===== src/rtl/avl_shim_fifo.sv =====
`default_nettype none
// ============================================================================
// Module      : avl_shim_fifo
// Description : NoC-to-Avalon-ST timing shim. A small FIFO absorbs the beats
//               still in flight after noc_ready_out drops, and presents a
//               zero-latency valid/ready interface to the Avalon sink.
//               Optional build macro AVL_SHIM_OVF_CHECK_EN enables dropping
//               of overflowing pushes and a sticky overflow_err flag.
// Revision    : 1.0 - initial release
// ============================================================================
module avl_shim_fifo #(
  parameter int WIDTH_PKT     = 546,
  parameter int NUM_FLITS     = 4,
  parameter int DEPTH         = 8,
  parameter int READY_LATENCY = 1
) (
  input  logic                   clk,
  input  logic                   rst_n,
  input  logic [WIDTH_PKT-1:0]   noc_data_in,
  input  logic [NUM_FLITS-1:0]   noc_valid_in,
  input  logic [NUM_FLITS-1:0]   noc_sop_in,
  input  logic [NUM_FLITS-1:0]   noc_eop_in,
  output logic                   noc_ready_out,
  output logic [WIDTH_PKT-1:0]   noc_data_out,
  output logic [NUM_FLITS-1:0]   noc_valid_out,
  output logic [NUM_FLITS-1:0]   noc_sop_out,
  output logic [NUM_FLITS-1:0]   noc_eop_out,
  input  logic                   noc_ready_in,
  output logic [$clog2(DEPTH):0] occupancy,
  output logic                   overflow_err
);

  localparam int PTR_W = $clog2(DEPTH);
  localparam int CNT_W = PTR_W + 1;
  localparam int ENT_W = WIDTH_PKT + 3 * NUM_FLITS;

  localparam logic [CNT_W-1:0] CNT_FULL        = CNT_W'(DEPTH);
  localparam logic [CNT_W-1:0] CNT_READY_LIMIT = CNT_W'(DEPTH - READY_LATENCY);

  // Entry layout: {data, valid, sop, eop}
  logic [ENT_W-1:0] mem [DEPTH];
  logic [PTR_W-1:0] wr_ptr;
  logic [PTR_W-1:0] rd_ptr;
  logic [CNT_W-1:0] count_q;
  logic [ENT_W-1:0] head;
  logic             push;
  logic             pop;
  logic             wr_en;
  logic             not_empty;

  assign push      = |noc_valid_in;
  assign not_empty = (count_q != '0);
  assign pop       = not_empty && noc_ready_in;

`ifdef AVL_SHIM_OVF_CHECK_EN
  logic ovf_drop;
  logic ovf_q;

  // A push into a full FIFO with no simultaneous pop is discarded.
  assign ovf_drop = push && (count_q == CNT_FULL) && !pop;
  assign wr_en    = push && !ovf_drop;

  // Sticky overflow flag, cleared only by reset.
  always_ff @(posedge clk) begin
    if (!rst_n) begin
      ovf_q <= 1'b0;
    end else if (ovf_drop) begin
      ovf_q <= 1'b1;
    end
  end

  assign overflow_err = ovf_q;
`else
  // Without the check an overflowing push lands on the head slot.
  assign wr_en        = push;
  assign overflow_err = 1'b0;
`endif

  // Payload storage; not reset because the pointers define what is valid.
  always_ff @(posedge clk) begin
    if (wr_en) begin
      mem[wr_ptr] <= {noc_data_in, noc_valid_in, noc_sop_in, noc_eop_in};
    end
  end

  // Pointer and entry-count bookkeeping; pointers wrap naturally at DEPTH.
  always_ff @(posedge clk) begin
    if (!rst_n) begin
      wr_ptr  <= '0;
      rd_ptr  <= '0;
      count_q <= '0;
    end else begin
      if (wr_en) begin
        wr_ptr <= wr_ptr + PTR_W'(1);
      end
      if (pop) begin
        rd_ptr <= rd_ptr + PTR_W'(1);
      end
      case ({wr_en, pop})
        2'b10:   count_q <= count_q + CNT_W'(1);
        2'b01:   count_q <= count_q - CNT_W'(1);
        default: count_q <= count_q;
      endcase
    end
  end

  // Head-of-FIFO presentation; flag vectors are forced low when empty.
  always_comb begin
    head          = mem[rd_ptr];
    noc_data_out  = head[ENT_W-1 -: WIDTH_PKT];
    noc_valid_out = '0;
    noc_sop_out   = '0;
    noc_eop_out   = '0;
    if (not_empty) begin
      noc_valid_out = head[3*NUM_FLITS-1 -: NUM_FLITS];
      noc_sop_out   = head[2*NUM_FLITS-1 -: NUM_FLITS];
      noc_eop_out   = head[NUM_FLITS-1 -: NUM_FLITS];
    end
  end

  // Leave room for READY_LATENCY beats that are already committed upstream.
  assign noc_ready_out = (count_q < CNT_READY_LIMIT);
  assign occupancy     = count_q;

endmodule
`default_nettype wire


===== config.mk =====
export PLATFORM = ihp-sg13g2
export DESIGN_NAME = avl_shim_fifo
export DESIGN_NICKNAME = d
export VERILOG_FILES = /design/src/rtl/avl_shim_fifo.sv
export SDC_FILE = /design/constraint.sdc
export NUM_CORES = 2
export LEC_CHECK = 0
export BUFFER_PORTS_ARGS = -buffer_cell sg13g2_buf_2
export CORE_ASPECT_RATIO = 0.75
export CORE_UTILIZATION = 57
export DETAILED_ROUTE_END_ITERATION = 12
export PLACE_DENSITY = 0.83
export SYNTH_ARGS = -nofsm -noshare
export SYNTH_HDL_FRONTEND = slang
export SYNTH_MEMORY_MAX_BITS = 65536
export SYNTH_SLANG_ARGS = --single-unit

===== constraint.sdc =====
create_clock -name clk -period 2 [get_ports clk]
set_input_delay 0.6 -clock clk [delete_from_list [all_inputs] [get_ports clk]]
set_output_delay 0.6 -clock clk [all_outputs]
set_load 0.01 [all_outputs]

# Word level (Yosys, flattened, before mapping)
# Memories as Yosys holds them, arrays and structs flattened. A register that Yosys moved wholly into a read port is not among the register bits.
# Cells that the tools add are included.
# W data, S select, Z words.
classes:
  addsub: 4
  multipliers: 0
  div_mod_pow: 0
  n_lt_le_gt_ge: 1
  n_eq_ne: 2
  shifts: 0
  n_mux: 8
  bitwise: 0
  reduce_logical: 4
op_table:
  columns: ["op", "n"]
  rows:
  - ["$mux W4", 3]
  - ["$pmux W4 S2", 1]
  - ["$add A3 B1 Y3 const B", 2]
  - ["$mux W3", 2]
  - ["$add A4 B1 Y4 const B", 1]
  - ["$lt A4 B3 Y1 const B", 1]
  - ["$reduce_bool A4 Y1", 1]
  - ["$reduce_or A4 Y1", 1]
  - ["$sub A4 B1 Y4 const B", 1]
  - ["$eq A2 B1 Y1 const B", 1]
  - ["$eq A2 B2 Y1 const B", 1]
  - ["$mux W1", 2]
  - ["$reduce_bool A2 Y1", 1]
  - ["$logic_and A1 B1 Y1", 1]
totals:
  register_bits: 10
  latchBits: 0
  ram_bits: 4464
  romBits: 0
  memories: 1
mem_list:
  columns: ["name", "depth", "width", "rd", "rd_clocked_by_memory_dff", "write_ports", "line_no", "text"]
  rows:
  - ["mem", 8, 558, 1, 1, 1, "41", "logic [ENT_W-1:0] mem [DEPTH];"]

# Depth between registers and ports, before layout
depth:
  ltp_word: 4
  mapped_depth: 10
  mapped_depth_nobuf: 4

# Worst setup path after synthesis
# No wires, ideal clock.
synth_path:
  path_kind: "input-to-reg"
  from: "in noc_valid_in[3]"
  to: "mem mem[3][478] (netlist name)"
  setup_ps: 122
  t_arrival_ps: 1637
  required_time_ps: 1878
  slack_ps: 241
  stages: 10
  path_cell_list: "buf_8 or4_2 buf_8 nand3_1 nand2b_1 buf_8 buf_16 buf_16 buf_16 mux2_1"
synth_between:
  elab_chain_cells: 3
synth_lines:
  columns: ["item", "line_no", "text"]
  rows:
  - ["from (decl)", "20", "input logic [NUM_FLITS-1:0] noc_valid_in,"]
  - ["$reduce_or A4 Y1", "51", "assign push = |noc_valid_in;"]
  - ["$mux W1", "81", "if (wr_en) begin"]
  - ["$mux W1 (implied by the code)", "82", "mem[wr_ptr] <= {noc_data_in, noc_valid_in, noc_sop_in, noc_eop_in};"]
  - ["to (decl)", "41", null]
# Every way passes these cells.

==> results.toml <==
[clock_network]
cts_tree = "built"
worst_skew_pair.late_latency_ns = 0.53
cts_made_buffers = 697
root_buffer = "sg13g2_buf_16"
clock_path_buffers = 4
htree_num_levels = 7
clock_sink_count = 4477
worst_setup_hold_path_clk_slew_ns = 0.03

[critical_path]
worstRegToRegCells = 8
worstSetupStartpointType = "register"
cp.required_ns = 1.40
critical_path_peak_fanout = 7
reg2reg_from = "wr_ptr[2]"
path_class = "reg2out"
r2r_slack_ns = 0.28
reg2reg_to = "mem[7][478]"
critical_path.endpoint_type = "output pin"
timing.critical_path.arrival_ns = 1.85

[floorplanning]
num_io_pins = 1125
die_area_um2 = 710000
floorplan.core_area_um2 = 648000
rows = 184
initial_utilization_pct = 57.4
tapcell_cnt = 0
fp.dieW_um = 967
chipHeight_um = 734

[cells_and_area]
final_util_pct = 71.8
drive_above_1_share_pct = 17.9
layout_commonest_cell = "sg13g2_mux2_1"
layout.cell_area.non_filler_um2 = 466000
area_growth_syn_to_layout_pct = 25.3
most-common-layout-cells = "sg13g2_mux2_1, sg13g2_tiehi, sg13g2_dfrbpq_1"
nNetsFinal = 19300

[timing]
finalHoldViolations = 0
worstMarginPinSlew_ns = 0.374
period_needed_ns = 2.45
grt_setup_unrepaired = "yes"
post_layout_worst_setup_margin_ns = -0.447
worst_hold_slack_ns = 0.300
max_fanout_violation_count = 8
slew_headroom_pct = 85.1
report.final.setup_viol = 559
slew_viol_final = 0
fin_skew_ns = 0.0237
maxClockFrequency_mhz = 409
fin_crit_sh_pct = 122

[power_and_ir_drop]
sw_frac_of_total_pct = 19.1
fin_total_pwr_w = 0.307
vdd_ir_drop_max_mv = 27.7
share_clk_of_total_power_pct = 27.5
part_of_the_total_power_dissipated_in_combinational_logic_pct = 16.3
power_density_nw_per_um2 = 659
total_leakage_power_nw = 16100
seqPwrFrac_pct = 56.2
power_switching_w = 0.0586
p_int_w = 0.248

[route]
route.metal3.wl_um = 337000
avgViaCountPerCell = 6.10
drt_iter0_markers = 5816
antenna_left = 0
vias = 115000
routed_wl_um = 752000
routed_length_on_metal2_um = 400000
routed_wire_length_per_instance_um = 39.9
dr.pass1.iters = 5
wl_metal4_um = 13900
drt_drc_violations_left = 0

[synthesis]
synth-seq-area-share_pct = 59.0
synth.yosys.warnings = 1
mappedNetlistArea_um2 = 372000
synth_cells = 12100
post_synth.cell_area_avg_um2 = 30.7
ys_types = 31
ys_ff_latch = 4477

[global_route]
grt_antenna_before_repair = 31
first_pass_grt_wire_length_um = 1070000
grt_max_degree = 17
grt_remaining_overflow = 0
grt_pass1_vias = 127000
grtUsageTotal_pct = 12.9

[hold_path]
hold_path_class = "in2reg"
worstHoldStart = "rst_n"
min_to = "wr_ptr[0]"
hold_depth = 2

[run]
maxCapViolations = 0

[status]
violations = "fanout limit, setup timing"
outcome = "finished, violations left"

[placed_design]
dpl_worst_slack_ns = -0.514
place_hpwl_um = 548000
postPlaceCellArea_um2 = 423000
place.port_buffers = 1123
gpl.final_weighted_congestion = 0.515
-- worst max-delay path, stage by stage, from the launching register on --
cell and delay [ns]:
sg13g2_dfrbpq_2 0.23, sg13g2_buf_16 0.11, sg13g2_buf_8 0.08, sg13g2_buf_16 0.06, sg13g2_buf_16 0.07, sg13g2_buf_4 0.14, sg13g2_buf_8 0.13, sg13g2_mux4_1 0.25
sg13g2_mux2_1 0.16, sg13g2_buf_2 0.10
-- Yosys cell counts --
| cell type | instances | share of area, % |
|---|---|---|
| sg13g2_dfrbpq_1 | 4477 | 59 |
| sg13g2_nand2_1 | 18 | 0.035 |
| sg13g2_and2_1 | 3 | 0.0073 |
| sg13g2_buf_16 | 32 | 0.39 |
| sg13g2_and4_1 | 1 | 0.0039 |
| sg13g2_nand2b_1 | 13 | 0.032 |
| sg13g2_buf_8 | 276 | 1.8 |
| sg13g2_nor2_1 | 10 | 0.020 |
| sg13g2_nor2b_1 | 1 | 0.0024 |
| sg13g2_a21oi_1 | 15 | 0.037 |
| sg13g2_nor4_1 | 5 | 0.015 |
| sg13g2_xor2_1 | 2 | 0.0078 |
| sg13g2_buf_4 | 238 | 0.93 |
| sg13g2_tiehi | 1 | 0.0020 |
| sg13g2_or2_1 | 1 | 0.0024 |
| sg13g2_xnor2_1 | 5 | 0.020 |
| sg13g2_tielo | 1 | 0.0020 |
| sg13g2_inv_2 | 1 | 0.0020 |
| sg13g2_mux2_1 | 5010 | 24 |
| sg13g2_and3_1 | 1 | 0.0034 |
| sg13g2_inv_1 | 7 | 0.010 |
| sg13g2_buf_1 | 742 | 1.4 |
| sg13g2_nand3_1 | 3 | 0.0073 |
| sg13g2_o21ai_1 | 2 | 0.0049 |
| sg13g2_nand4_1 | 3 | 0.0088 |
| sg13g2_mux4_1 | 1116 | 11 |
| sg13g2_nor3_2 | 1 | 0.0044 |
| sg13g2_or4_1 | 1 | 0.0039 |
| sg13g2_buf_2 | 132 | 0.32 |
| sg13g2_nor3_1 | 5 | 0.012 |
| sg13g2_or4_2 | 1 | 0.0044 |
-- state kept, by name, summed over array words and instances (netlist names), named ones only --
name / count
mem: 4464
occupancy: 4
rd_ptr: 3
wr_ptr: 3
-- repair_timing --
action / 4_1_cts / 5_1_grt
setup endpoints to repair: 559 / 559
hold buffers: 6 / 1
pin swaps: 2 / 4
hold endpoints to repair: 16 / 2
setup buffers: 41 / 76
gates resized for setup: 434 / 274
-- cell type report --
type / instances / area, um^2
diodes: 4 / 21.8
clock buffers: 778 / 35300
fillers: 23000 / 182000
inverters: 8 / 45.4
multi-input cells: 6217 / 135000
flip-flops and latches: 4477 / 219000
tie cells: 4478 / 32500
repair buffers: 2873 / 43800
-- power groups by stage --
stage	clock network (W)	registers, W	logic (W)
floorplan	0	0.168	0.0336
global placement	0	0.172	0.0462
detailed placement	0	0.173	0.0472
CTS	0.0842	0.172	0.0491
global route	0.0875	0.175	0.0533
finish	0.0844	0.172	0.0500
-- cells by family (layout without fill, tap and decap cells) --
logic type	count (synthesis)	in the layout	share of synthesized area, %
buffers and inverters	1428	3659	4.86
flip-flops	4477	4477	59.0
other	2	4482	0.00391
AO/OA/AOI/OAI	17	17	0.0415
XOR/XNOR	7	7	0.0273
multiplexers	6126	6126	35.9
AND/OR/NAND/NOR	67	67	0.162
-- layer usage --
metal	up-vias	global-route usage (%)	share of wire, %
Metal1	58500	-	-
Metal2	54900	30.6	53
Metal3	1478	21.5	45
Metal4	42	0.237	1.9
Metal5	-	0	0.074
-- how the worst max path moves through the flow --
stage | from | to | slack (ns)
2_1_floorplan | noc_valid_in[3] | mem[3][478] | 0.24
5_1_grt | register | noc_data_out[79] | -0.78
3_3_place_gp | noc_valid_in[2] | mem[0][292] | -0.26
6_report | register | noc_data_out[107] | -0.45
3_5_place_dp | noc_valid_in[2] | mem[7][312] | -0.51
4_1_cts | register | noc_data_out[402] | -0.75
-- stage by stage --
step / cells / setup TNS (ns)
after floorplan: 16600 / 0
after global placement: 17900 / -315.30
after detailed placement: 17900 / -360.13
after CTS: 18800 / -371.17
after global routing: 18800 / -384.47
final: 18800 / -182.22
Note: power is estimated with default switching activity, not from simulation.
